`config.mk`:
```
export PLATFORM = asap7
export DESIGN_NAME = pipe_ctrl_unit
export DESIGN_NICKNAME = d
export VERILOG_FILES = /design/src/rtl/pipe_ctrl_unit.sv
export SDC_FILE = /design/constraint.sdc
export NUM_CORES = 1
export LEC_CHECK = 0
export BUFFER_PORTS_ARGS = -buffer_cell BUFx2_ASAP7_75t_R
export CAP_MARGIN = 40
export CORE_MARGIN = 3
export CORE_UTILIZATION = 59
export CORNER = BC
export CTS_CLUSTER_SIZE = 28
export DETAILED_ROUTE_END_ITERATION = 16
export PLACE_DENSITY_LB_ADDON = 0.3
export SYNTH_ARGS = -nofsm -noshare
export SYNTH_HDL_FRONTEND = slang
export SYNTH_SLANG_ARGS = --single-unit
```
`constraint.sdc`:
```
# times in ps, capacitances in fF
create_clock -name clk_i -period 488 [get_ports clk_i]
set_input_delay 0 -clock clk_i [delete_from_list [all_inputs] [get_ports clk_i]]
set_output_delay 0 -clock clk_i [all_outputs]
set_load 1 [all_outputs]
```
`src/rtl/pipe_ctrl_unit.sv`:
```
// Pipelined MIPS control unit: ID decode, ID/EX, EX/MEM, MEM/WB control registers,
// load-use stall, branch flush, saturating perf counters. Option macro: CTRL_IMM_OPS_EN (ADDI/ORI).
module pipe_ctrl_unit #(
  parameter int REG_W = 5,
  parameter int CNT_W = 16
) (
  input  logic             clk_i,
  input  logic             rst_n_i,
  input  logic             id_valid_i,
  input  logic [5:0]       id_opcode_i,
  input  logic [REG_W-1:0] id_rs_i,
  input  logic [REG_W-1:0] id_rt_i,
  input  logic             mem_zero_i,
  output logic             ex_alusrc_o,
  output logic             ex_regdst_o,
  output logic [1:0]       ex_aluop_o,
  output logic             mem_branch_o,
  output logic             mem_memread_o,
  output logic             mem_memwrite_o,
  output logic             wb_regwrite_o,
  output logic             wb_memtoreg_o,
  output logic             pc_src_o,
  output logic             stall_o,
  output logic             flush_o,
  output logic             id_illegal_o,
  output logic [CNT_W-1:0] bubble_cnt_o,
  output logic [CNT_W-1:0] flush_cnt_o
);

  localparam logic [5:0] OP_R    = 6'b000000;
  localparam logic [5:0] OP_LW   = 6'b100011;
  localparam logic [5:0] OP_SW   = 6'b101011;
  localparam logic [5:0] OP_BEQ  = 6'b000100;
  localparam logic [5:0] OP_ADDI = 6'b001000;
  localparam logic [5:0] OP_ORI  = 6'b001101;
  localparam logic [CNT_W-1:0] CNT_MAX = '1;

  typedef struct packed {
    logic       alusrc;
    logic       regdst;
    logic [1:0] aluop;
    logic       branch;
    logic       memread;
    logic       memwrite;
    logic       regwrite;
    logic       memtoreg;
  } ctrl_t;

  typedef struct packed {
    logic branch;
    logic memread;
    logic memwrite;
    logic regwrite;
    logic memtoreg;
  } mem_ctrl_t;

  typedef struct packed {
    logic regwrite;
    logic memtoreg;
  } wb_ctrl_t;

  ctrl_t            dec;
  logic             uses_rt, known, hazard;
  ctrl_t            ex_q, ex_d;
  logic [REG_W-1:0] ex_rt_q, ex_rt_d;
  logic             ex_valid_q, ex_valid_d;
  mem_ctrl_t        mem_q, mem_d;
  logic             mem_valid_q, mem_valid_d;
  wb_ctrl_t         wb_q, wb_d;
  logic [CNT_W-1:0] bubble_cnt_q, bubble_cnt_d, flush_cnt_q, flush_cnt_d;

  always_comb begin
    dec     = '0;
    uses_rt = 1'b0;
    known   = 1'b1;
    case (id_opcode_i)
      OP_LW: begin
        dec.alusrc   = 1'b1;
        dec.memread  = 1'b1;
        dec.regwrite = 1'b1;
        dec.memtoreg = 1'b1;
      end
      OP_SW: begin
        dec.alusrc   = 1'b1;
        dec.memwrite = 1'b1;
        uses_rt      = 1'b1;
      end
      OP_BEQ: begin
        dec.branch = 1'b1;
        dec.aluop  = 2'b01;
        uses_rt    = 1'b1;
      end
      OP_R: begin
        dec.regdst   = 1'b1;
        dec.regwrite = 1'b1;
        dec.aluop    = 2'b10;
        uses_rt      = 1'b1;
      end
`ifdef CTRL_IMM_OPS_EN
      OP_ADDI: begin
        dec.alusrc   = 1'b1;
        dec.regwrite = 1'b1;
      end
      OP_ORI: begin
        dec.alusrc   = 1'b1;
        dec.regwrite = 1'b1;
        dec.aluop    = 2'b11;
      end
`endif
      default: known = 1'b0;
    endcase
  end

  // ex_rt==0 is deliberately not filtered: a load to $zero still stalls its consumer.
  assign hazard = ex_valid_q & ex_q.memread & id_valid_i &
                  ((ex_rt_q == id_rs_i) | (uses_rt & (ex_rt_q == id_rt_i)));
  assign pc_src_o     = mem_valid_q & mem_q.branch & mem_zero_i;
  assign flush_o      = pc_src_o;
  assign stall_o      = hazard & ~flush_o;
  assign id_illegal_o = id_valid_i & ~known;

  always_comb begin
    ex_d        = dec;
    ex_valid_d  = 1'b1;
    ex_rt_d     = id_rt_i;
    if (flush_o || stall_o || !id_valid_i) begin
      ex_d       = '0;
      ex_valid_d = 1'b0;
    end
    mem_d       = {ex_q.branch, ex_q.memread, ex_q.memwrite, ex_q.regwrite, ex_q.memtoreg};
    mem_valid_d = ex_valid_q;
    if (flush_o) begin
      mem_d       = '0;
      mem_valid_d = 1'b0;
    end
    wb_d         = {mem_q.regwrite, mem_q.memtoreg};
    bubble_cnt_d = bubble_cnt_q;
    flush_cnt_d  = flush_cnt_q;
    if (stall_o && bubble_cnt_q != CNT_MAX) bubble_cnt_d = bubble_cnt_q + CNT_W'(1);
    if (flush_o && flush_cnt_q != CNT_MAX)  flush_cnt_d  = flush_cnt_q + CNT_W'(1);
  end

  always_ff @(posedge clk_i or negedge rst_n_i) begin
    if (!rst_n_i) begin
      ex_q         <= '0;
      ex_rt_q      <= '0;
      ex_valid_q   <= 1'b0;
      mem_q        <= '0;
      mem_valid_q  <= 1'b0;
      wb_q         <= '0;
      bubble_cnt_q <= '0;
      flush_cnt_q  <= '0;
    end else begin
      ex_q         <= ex_d;
      ex_rt_q      <= ex_rt_d;
      ex_valid_q   <= ex_valid_d;
      mem_q        <= mem_d;
      mem_valid_q  <= mem_valid_d;
      wb_q         <= wb_d;
      bubble_cnt_q <= bubble_cnt_d;
      flush_cnt_q  <= flush_cnt_d;
    end
  end

  assign ex_alusrc_o    = ex_q.alusrc;
  assign ex_regdst_o    = ex_q.regdst;
  assign ex_aluop_o     = ex_q.aluop;
  assign mem_branch_o   = mem_q.branch;
  assign mem_memread_o  = mem_q.memread;
  assign mem_memwrite_o = mem_q.memwrite;
  assign wb_regwrite_o  = wb_q.regwrite;
  assign wb_memtoreg_o  = wb_q.memtoreg;
  assign bubble_cnt_o   = bubble_cnt_q;
  assign flush_cnt_o    = flush_cnt_q;

endmodule
```
==> impl_metrics.ini, run 1 <==
[yosys]
syn_avg_cell_area_um2 = 0.1596
asyncSetResetFlopFracSynth_pct = 100.0
post_synth_instance_area_um2 = 37.19
synth_top_flop_cell = DFFASRHQNx1_ASAP7_75t_R
synth_seq_cells = 51
synth_area_leader_cell = DFFASRHQNx1_ASAP7_75t_R
netlist.area_leader.share_pct = 51.98
warning_count_from_the_yosys_run = 1
synth_sequential_area_ratio_pct = 51.98
cell_count_after_synthesis = 233
ys_types = 37
post_synth_main_area_contributors = DFFASRHQNx1_ASAP7_75t_R 52%, XNOR2x2_ASAP7_75t_R 9.1%, INVx1_ASAP7_75t_R 5.8%

[pwr]
report.power.total_uw = 213.4
seq_power_share_pct = 55.9
netSwitchingFraction_pct = 30.02
power.share.combinational_pct = 15.1
cellInternalPower_uw = 149.3
power_density_nw_per_um2 = 4455
leakagePower_uw = 0.02609
power.switching_uw = 64.05
clkPwrFrac_pct = 28.9
worst_voltage_drop_across_the_vdd_grid_v = 0.001346

[worst_setup_path]
critical_path_buf_inv_count = 0
crit_required_ps = 517
critical_path.max_fanout = 19
critical_path.most_common_cell = XNOR2x2_ASAP7_75t_R
worst-endpoint-arrival_ps = 261
critPathKind = reg2reg
cp_cell_sequence = XNOR2x2 > OR4x1 > AOI211x1 > OA211x2 > AND4x2 > XNOR2x2
setup.worst_path.start_class = flop
critical_path.slowest_cell = DFFASRHQNx1_ASAP7_75t_R
critPathTopFamily = simple AND/OR/NAND/NOR gates
end_kind = flop
critical_path.max_stage_delay_ps = 52

[die]
design.die.area_um2 = 194.3
io_pins = 65
die_w_um = 13.94
initial_standard_cell_utilization_of_the_core_pct = 62.40
core_um2 = 59.60
die_y_um = 13.94
fp-row-count = 28

[global_routing]
first_global_vias = 2464
global_route.usage.total_pct = 5.087
grt_first_pass_wirelength_um = 1262
grt_overflow = 0
grt_start_max_net_pins = 52

[detailed_routing]
route.detailed.vias_per_inst = 5.892
first_iter_violations = 101
postRouteAntennaNets = 0
drc_errors = 0
m2Wirelength_um = 248
num_vias = 2575
m4_length_um = 107
avgRoutedWirePerCell_um = 1.856
dr_wl_m3_um = 415
drtPass1Iterations = 3
routed_wl_um = 811

[placed_design]
dpl-instance-area_um2 = 44.91
detailed_place_hpwl_um = 613.3
gp_routability_congestion = 0.5507
placement.io_buffers = 64

[timing]
fmaxAchievable_mhz = 4293
tightest_slew_ps = 164.6
fin_worst_hold_slack_ps = 3.946
hold_viol = 0
clock_skew_ps = 5.055
rsz0062_at_grt = false
drv_slew = 0
worst_slew_margin_rel_pct = 48.56
timing.final.crit_period_ps = 232.9
setup_total_negative_slack_ps = 0
timing.final.crit_share_pct = 47.73
setup_viol = 0

[clocking]
clk_latency_ps = 42
cts_tree = done
ctsHtreeMaxLevel = 2
postCtsSetupRepairBufs = 0
cts.hold.buffers_added = 34
postCtsResizedCells = 0
clock_slew_at_reported_path_ffs_ps = 30
numCtsBuffers = 5
ctsLongestPathBuffers = 2
cts_root_buf = BUFx2_ASAP7_75t_R
cts.sink_count = 51

[finish]
multiInputGateArea_um2 = 14.73
layout.area.seq_um2 = 19.33
final_net_count = 402
fin_area_um2 = 47.90
filler_cell_count = 266
flow.area_growth_from_synthesis_pct = 28.77
layout-drive-gt1-share_pct = 42.52
antenna_cells_inserted = 0

[outcome]
outcome = finished clean

[hold_path]
worstHoldPathType = in2reg

[run]
maxCapViolations = 0
flip-flops by register name (all words and copies together), names as in the netlist, 4 cells and up:
signal	flops
ex_q	4
bubble_cnt_o	16
flush_cnt_o	16
ex_rt_q	5
layout make-up:
class                           count  share of cell area [%]
Timing Repair Buffer               99                   15.07
Multi-Input combinational cell    123                   30.75
Tap cell                           56                   3.409
Tie cell                           51                   4.658
Inverter                           51                   4.840
Sequential cell                    51                   40.37
Clock buffer                        6                  0.9132
synth_stat cells (2+ instances only):
cell type and count:
AND2x2_ASAP7_75t_R 7, AND3x1_ASAP7_75t_R 11, AND4x2_ASAP7_75t_R 5, AND5x1_ASAP7_75t_R 3, AOI21x1_ASAP7_75t_R 3, BUFx2_ASAP7_75t_R 5, DFFASRHQNx1_ASAP7_75t_R 51, INVx1_ASAP7_75t_R 49
NAND2x1_ASAP7_75t_R 2, NOR2x1_ASAP7_75t_R 8, NOR2x2_ASAP7_75t_R 2, NOR3x1_ASAP7_75t_R 2, OA211x2_ASAP7_75t_R 2, OA21x2_ASAP7_75t_R 2, OAI21x1_ASAP7_75t_R 4, OR2x2_ASAP7_75t_R 3
OR3x1_ASAP7_75t_R 10, OR3x2_ASAP7_75t_R 2, OR4x1_ASAP7_75t_R 10, OR4x2_ASAP7_75t_R 3, OR5x1_ASAP7_75t_R 3, XNOR2x1_ASAP7_75t_R 7, XNOR2x2_ASAP7_75t_R 21, XOR2x2_ASAP7_75t_R 5
metal layers:
layer / up-vias / GRT usage [%]
M7: - / 0
M6: 0 / 0
M5: 2 / 1.527
M4: 45 / 3.433
M3: 138 / 10.60
M2: 1414 / 9.207
M1: 976 / -
worst register-to-register path: cells and delay by family, from the launching register on:
| family | cells | stage delay [ps] |
|---|---|---|
| AO/OA/AOI/OAI | 2 | 53 |
| AND/OR/NAND/NOR | 2 | 67 |
| XOR/XNOR | 2 | 49 |
| flip-flops | 1 | 52 |
cell usage in the layout, fill, tap and decap left out, types with 7 or more instances in the layout:
cell	instances
AND3x1_ASAP7_75t_R	11
DFFASRHQNx1_ASAP7_75t_R	51
OR4x1_ASAP7_75t_R	10
AND2x2_ASAP7_75t_R	7
BUFx2_ASAP7_75t_R	105
TIEHIx1_ASAP7_75t_R	51
OR3x1_ASAP7_75t_R	10
XNOR2x1_ASAP7_75t_R	7
NOR2x1_ASAP7_75t_R	8
INVx1_ASAP7_75t_R	49
XNOR2x2_ASAP7_75t_R	21
kinds of logic (layout without fill, tap and decap cells):
family / after synthesis / count (layout) / synth area share [%]
and+or+nand+nor: 76 / 76 / 20.66
xor gates and xnor gates: 33 / 33 / 14.50
other: 1 / 51 / 0.1176
DFF: 51 / 51 / 51.98
AOI/OAI and AO/OA: 14 / 14 / 4.430
buffers and inverters: 58 / 156 / 8.310
stage by stage:
step           setup slack [ps]  cells  util [%]
3_3_place_gp              266.2    396     75.34
5_1_grt                   250.6    437     80.36
3_5_place_dp              262.9    396     75.34
2_1_floorplan             271.4    283         -
4_1_cts                   258.3    436     80.23
6_report                  255.1    437     80.36
power by group through the flow:
stage | Clock [uW] | Sequential, uW | Combinational [uW]
6_report | 61.7 | 119 | 32.3
5_1_grt | 65.9 | 120 | 34.2
4_1_cts | 62.3 | 119 | 31.5
3_5_place_dp | 0 | 123 | 26.3
3_3_place_gp | 0 | 123 | 26.0
2_1_floorplan | 0 | 122 | 16.2
final timing paths:
path	start	end	slack [ps]	cells past startpoint
worst min register to register	mem_q[1]	wb_regwrite_o	31	1
worst max register to register	ex_rt_q[1]	bubble_cnt_o[8]	255	6
max in group asynchronous	rst_n_i	bubble_cnt_o[13]	445	3
worst min-delay path	id_valid_i	ex_valid_q	4	5
worst max-delay path	ex_rt_q[1]	bubble_cnt_o[8]	255	6
min in group asynchronous	rst_n_i	flush_cnt_o[3]	9	3
(Power assumes the default switching activity.)
==> inputs of run 2 (changes only) <==
--- a/config.mk
+++ b/config.mk
@@ -8,7 +8,7 @@
 export BUFFER_PORTS_ARGS = -buffer_cell BUFx2_ASAP7_75t_R
 export CAP_MARGIN = 40
 export CORE_MARGIN = 3
-export CORE_UTILIZATION = 59
+export CORE_UTILIZATION = 49
 export CORNER = BC
 export CTS_CLUSTER_SIZE = 28
 export DETAILED_ROUTE_END_ITERATION = 16
==> constraint.sdc (replaced) <==
# times in ps, capacitances in fF
create_clock -name clk_i -period 200 [get_ports clk_i]
set_input_delay 0 -clock clk_i [delete_from_list [all_inputs] [get_ports clk_i]]
set_output_delay 0 -clock clk_i [all_outputs]
set_load 1 [all_outputs]
==> impl_metrics.ini, run 2 (synthesized netlist as in run 1, its figures left out) <==
[timing]
worst_slew_margin_rel_pct = 40.50
setup_total_negative_slack_ps = -251.7
fin_worst_hold_slack_ps = -1.222
setup_viol = 27
tightest_slew_ps = 190.4
post-route-worst-setup-slack_ps = -15.84
clock_skew_ps = 4.980
fmaxAchievable_mhz = 4633
hold_viol = 3
timing.final.crit_share_pct = 107.9
rsz0062_at_grt = true
drv_slew = 0
timing.final.crit_period_ps = 215.8

[worst_setup_path]
critical_path.slowest_cell = DFFASRHQNx1_ASAP7_75t_R
critical_path.most_common_cell = XNOR2x2_ASAP7_75t_R
critical_path.max_fanout = 8
end_kind = flop
critPathKind = reg2reg
cp_cell_sequence = XNOR2x2 > OR4x1 > AOI211x1 > OA211x2 > AND3x4 > XNOR2x2
worst-endpoint-arrival_ps = 247
crit_required_ps = 231
setup.worst_path.start_class = flop
critical_path.max_stage_delay_ps = 51

[pwr]
leakagePower_uw = 0.03305
power.switching_uw = 170.2
clkPwrFrac_pct = 36.2
cellInternalPower_uw = 426.3
netSwitchingFraction_pct = 28.53
worst_voltage_drop_across_the_vdd_grid_v = 0.004004
power_density_nw_per_um2 = 11060
seq_power_share_pct = 48.4
power.share.combinational_pct = 15.3

[clocking]
cts.sink_count = 51
cts_root_buf = BUFx2_ASAP7_75t_R
cts_tree = done
ctsHtreeMaxLevel = 2
ctsLongestPathBuffers = 2
clk_latency_ps = 43
numCtsBuffers = 5
clock_slew_at_reported_path_ffs_ps = 34

[finish]
layout-drive-gt1-share_pct = 50.80
flow.area_growth_from_synthesis_pct = 45.04
final_net_count = 458
layout.area.seq_um2 = 19.33
final_cell_mix = 109 x BUFx2_ASAP7_75t_R, 51 x DFFASRHQNx1_ASAP7_75t_R, 51 x TIEHIx1_ASAP7_75t_R
multiInputGateArea_um2 = 15.43
antenna_cells_inserted = 0
filler_cell_count = 354
mostFrequentLayoutCell = BUFx2_ASAP7_75t_R

[detailed_routing]
avgRoutedWirePerCell_um = 1.689
drtPass1Iterations = 4
num_vias = 2766
first_iter_violations = 36
route.detailed.vias_per_inst = 5.521
m2Wirelength_um = 252
postRouteAntennaNets = 0
drc_errors = 0
dr_wl_m3_um = 452
routed_wl_um = 846
m4_length_um = 94

[placed_design]
detailed_place_hpwl_um = 651.3
gp_routability_congestion = 0.5209
pre_cts_slack_ps = -19.13
placement.io_buffers = 64

[die]
die_w_um = 14.71
die_y_um = 14.71
core_um2 = 72.32
fp-row-count = 31
design.die.area_um2 = 216.4
io_pins = 65
initial_standard_cell_utilization_of_the_core_pct = 51.43

[outcome]
outcome = finished, violations left
failed_checks = negative hold slack, negative setup slack

[run]
maxCapViolations = 0

[global_routing]
grt_overflow = 0
first_global_vias = 2694
global_route.usage.total_pct = 4.782
grt_first_pass_wirelength_um = 1317
grt_start_max_net_pins = 52

[hold_path]
worstHoldPathType = in2async
## run 2: cell count changes in the layout (fill, tap and decap cells not counted)
cell	delta
AND3x1_ASAP7_75t_R	-2
AND3x4_ASAP7_75t_R	+2
AND5x1_ASAP7_75t_R	-1
AND5x2_ASAP7_75t_R	+1
BUFx12_ASAP7_75t_R	+1
BUFx2_ASAP7_75t_R	+4
BUFx3_ASAP7_75t_R	+47
BUFx6f_ASAP7_75t_R	+2
BUFx8_ASAP7_75t_R	+1
INVx3_ASAP7_75t_R	+1
OA211x2_ASAP7_75t_R	+2
OR2x4_ASAP7_75t_R	-1
OR2x6_ASAP7_75t_R	+1
## run 2: layout make-up
type	instances	share of cell area, %
inverters	51	4.297
clock buffers	7	1.432
multi-input cells	125	28.59
well taps	62	3.351
tie cells	51	4.135
repair buffers	153	22.22
clock inverters	1	0.1351
flip-flops and latches	51	35.84
## run 2: timing repair
action | CTS | global route
gates cloned | 2 | 0
endpoints found under the setup margin | 27 | 32
hold endpoints to repair | 64 | 1
hold buffers | 40 | 1
resized for setup | 4 | 3
pin swaps | 27 | 14
setup buffers | 2 | 5
## run 2: path summary, 6_finish.rpt
path | start | end | slack, ps | cells after the start
worst max register to register | ex_rt_q[3] | bubble_cnt_o[1] | -16 | 6
worst min register to register | mem_q[1] | wb_regwrite_o | 32 | 1
worst min-delay path | rst_n_i | flush_cnt_o[13] | -1 | 3
min in group clk_i | id_opcode_i[3] | ex_q[2] | 2 | 5
worst max-delay path | ex_rt_q[3] | bubble_cnt_o[1] | -16 | 6
max in group asynchronous | rst_n_i | flush_cnt_o[8] | 144 | 4
## run 2: critical path, delay by kind of cell (launching register included)
family | cells | cell delay (ps)
compound gates | 2 | 53
simple gates | 2 | 49
xor+xnor | 2 | 49
flops | 1 | 51
## run 2: power groups by stage
stage / Clock [uW] / Combinational, uW / Sequential, uW
global route: 228 / 96.9 / 290
finish: 216 / 91.3 / 289
global placement: 0 / 69.8 / 298
floorplan: 0 / 39.6 / 298
CTS: 218 / 88.4 / 289
detailed placement: 0 / 70.2 / 298
## run 2: per-stage QoR
| stage | power [uW] | area (um^2) | util (%) | cells |
|---|---|---|---|---|
| 4_1_cts | 595.7 | 53.26 | 73.65 | 495 |
| 3_5_place_dp | 368.2 | 48.96 | 67.70 | 443 |
| 3_3_place_gp | 367.4 | 48.96 | 67.70 | 443 |
| 6_report | 596.6 | 53.95 | 74.60 | 501 |
| 2_1_floorplan | 337.4 | 39.75 | - | 283 |
| 5_1_grt | 614.5 | 53.95 | 74.60 | 501 |
## run 2: per-layer routing
metal	global-route usage, %	part of all wire (%)	vias to the layer above
M2	8.109	30	1479
M5	1.642	5.6	0
M6	0	0	0
M3	10.69	53	140
M1	-	-	1096
M7	0	0	-
M4	2.736	11	51
==> inputs of run 3 (changes only) <==
--- a/config.mk
+++ b/config.mk
@@ -12,7 +12,7 @@
 export CORNER = BC
 export CTS_CLUSTER_SIZE = 28
 export DETAILED_ROUTE_END_ITERATION = 16
-export PLACE_DENSITY_LB_ADDON = 0.3
+export PLACE_DENSITY = 0.85
 export SYNTH_ARGS = -nofsm -noshare
 export SYNTH_HDL_FRONTEND = slang
 export SYNTH_SLANG_ARGS = --single-unit
==> impl_metrics.ini, run 3 (synthesized netlist as in run 1, its figures left out) <==
[worst_setup_path]
critical_path.max_fanout = 8
worst-endpoint-arrival_ps = 245
critical_path.most_common_cell = XNOR2x2_ASAP7_75t_R
critical_path_buf_inv_count = 1
critPathTopFamily = simple AND/OR/NAND/NOR gates
crit_required_ps = 228
critPathKind = reg2reg
critical_path.slowest_cell = DFFASRHQNx1_ASAP7_75t_R
setup.worst_path.start_class = flop
critical_path.max_stage_delay_ps = 50
cp_cell_sequence = XNOR2x2 > OR4x1 > AOI211x1 > OA211x2 > BUFx6f > AND4x2 > XNOR2x2
end_kind = flop

[clocking]
clk_latency_ps = 41
ctsLongestPathBuffers = 2
cts_root_buf = BUFx2_ASAP7_75t_R
ctsHtreeMaxLevel = 2
cts.sink_count = 51
numCtsBuffers = 5
clock_slew_at_reported_path_ffs_ps = 30
cts_tree = done

[global_routing]
grt_start_max_net_pins = 52
grt_first_pass_wirelength_um = 1296
global_route.usage.total_pct = 4.691
grt_overflow = 0
first_global_vias = 2732

[pwr]
worst_voltage_drop_across_the_vdd_grid_v = 0.002600
leakagePower_uw = 0.03196
power_density_nw_per_um2 = 9985

[timing]
hold_viol = 0
clock_skew_ps = 4.186
post-route-worst-setup-slack_ps = -16.89
fmaxAchievable_mhz = 4611
drv_slew = 0
fin_worst_hold_slack_ps = 1.142
timing.final.crit_period_ps = 216.9
tightest_slew_ps = 168.2
setup_total_negative_slack_ps = -292.3
timing.final.crit_share_pct = 108.4
rsz0062_at_grt = true
worst_slew_margin_rel_pct = 47.43
setup_viol = 28

[run]
maxCapViolations = 0

[finish]
final_cell_mix = 103 x BUFx2_ASAP7_75t_R, 51 x DFFASRHQNx1_ASAP7_75t_R, 51 x TIEHIx1_ASAP7_75t_R
final_net_count = 447
filler_cell_count = 365
mostFrequentLayoutCell = BUFx2_ASAP7_75t_R
layout-drive-gt1-share_pct = 50.00
flow.area_growth_from_synthesis_pct = 41.83
antenna_cells_inserted = 0

[outcome]
outcome = finished, violations left
failed_checks = negative setup slack

[detailed_routing]
first_iter_violations = 96
num_vias = 2713
m4_length_um = 120
m2Wirelength_um = 238
routed_wl_um = 834
drtPass1Iterations = 4
postRouteAntennaNets = 0
route.detailed.vias_per_inst = 5.559
drc_errors = 0
dr_wl_m3_um = 433
avgRoutedWirePerCell_um = 1.709

[die]
fp-row-count = 31
die_w_um = 14.71
design.die.area_um2 = 216.4
die_y_um = 14.71
initial_standard_cell_utilization_of_the_core_pct = 51.43
io_pins = 65
core_um2 = 72.32

[hold_path]
worstHoldPathType = in2reg

[placed_design]
placement.io_buffers = 64
gp_routability_congestion = 0.5605
detailed_place_hpwl_um = 656.2
pre_cts_slack_ps = -21.05
[run 3: changes by cell type in the layout (fill, tap and decap cells not counted), moves of 2 or more]
cell	previous run	this run
AND3x1_ASAP7_75t_R	9	7
BUFx2_ASAP7_75t_R	109	103
BUFx3_ASAP7_75t_R	47	44
BUFx4f_ASAP7_75t_R	0	2
OA211x2_ASAP7_75t_R	4	2
[run 3: metrics by stage]
stage | area [um^2] | util, % | std cells | power (uW)
floorplan | 39.75 | - | 283 | 337.4
global placement | 48.87 | 67.58 | 442 | 367.2
detailed placement | 48.87 | 67.58 | 442 | 368.3
CTS | 52.15 | 72.12 | 484 | 525.4
global route | 52.75 | 72.94 | 488 | 543.1
finish | 52.75 | 72.94 | 488 | 526.7
[run 3: layout make-up]
cell class | instances | area, um^2 | share of cell area (%)
clock buffers | 6 | 0.4374 | 0.8292
inverters | 51 | 2.318 | 4.395
multi-input cells | 123 | 15.32 | 29.05
flip-flops and latches | 51 | 19.33 | 36.65
well taps | 62 | 1.808 | 3.427
tie cells | 51 | 2.231 | 4.229
repair buffers | 144 | 11.30 | 21.42
[run 3: final timing paths]
kind                       slack (ps)  depth (start not counted)           start              end
min in group asynchronous           6                          3         rst_n_i  bubble_cnt_o[3]
max in group asynchronous         156                          3         rst_n_i    wb_regwrite_o
max                               -17                          7      ex_rt_q[0]  bubble_cnt_o[4]
max reg2reg                       -17                          7      ex_rt_q[0]  bubble_cnt_o[4]
min reg2reg                        32                          1        mem_q[1]    wb_regwrite_o
min                                 1                          5  id_opcode_i[1]          ex_q[4]
[run 3: routing by layer]
| layer | GRT usage [%] | vias up | part of all wire [%] |
|---|---|---|---|
| M4 | 3.415 | 41 | 14 |
| M6 | 0 | 0 | 0 |
| M7 | 0 | - | 0 |
| M5 | 1.567 | 0 | 5.0 |
| M3 | 10.46 | 157 | 52 |
| M2 | 7.376 | 1451 | 29 |
| M1 | - | 1064 | - |
[run 3: worst register-to-register path, delay by kind of cell (launching register included)]
family | cells | stage delay, ps
compound gates | 2 | 35
simple gates | 2 | 55
xor+xnor | 2 | 49
buf+inv | 1 | 16
flops | 1 | 50
[run 3: what timing repair did]
action	in CTS	in global routing
hold buffers	32	1
resized for setup	4	3
setup buffers	3	3
cloned	1	0
hold endpoints to repair	63	3
pin swaps	12	9
setup endpoints to repair	26	32
[run 3: power breakdown]
part,switching (uW),total (uW),internal (uW)
registers,5.39,289,283
clock network,111,151,40.6
logic,41.1,86.5,45.4
total,157,527,369
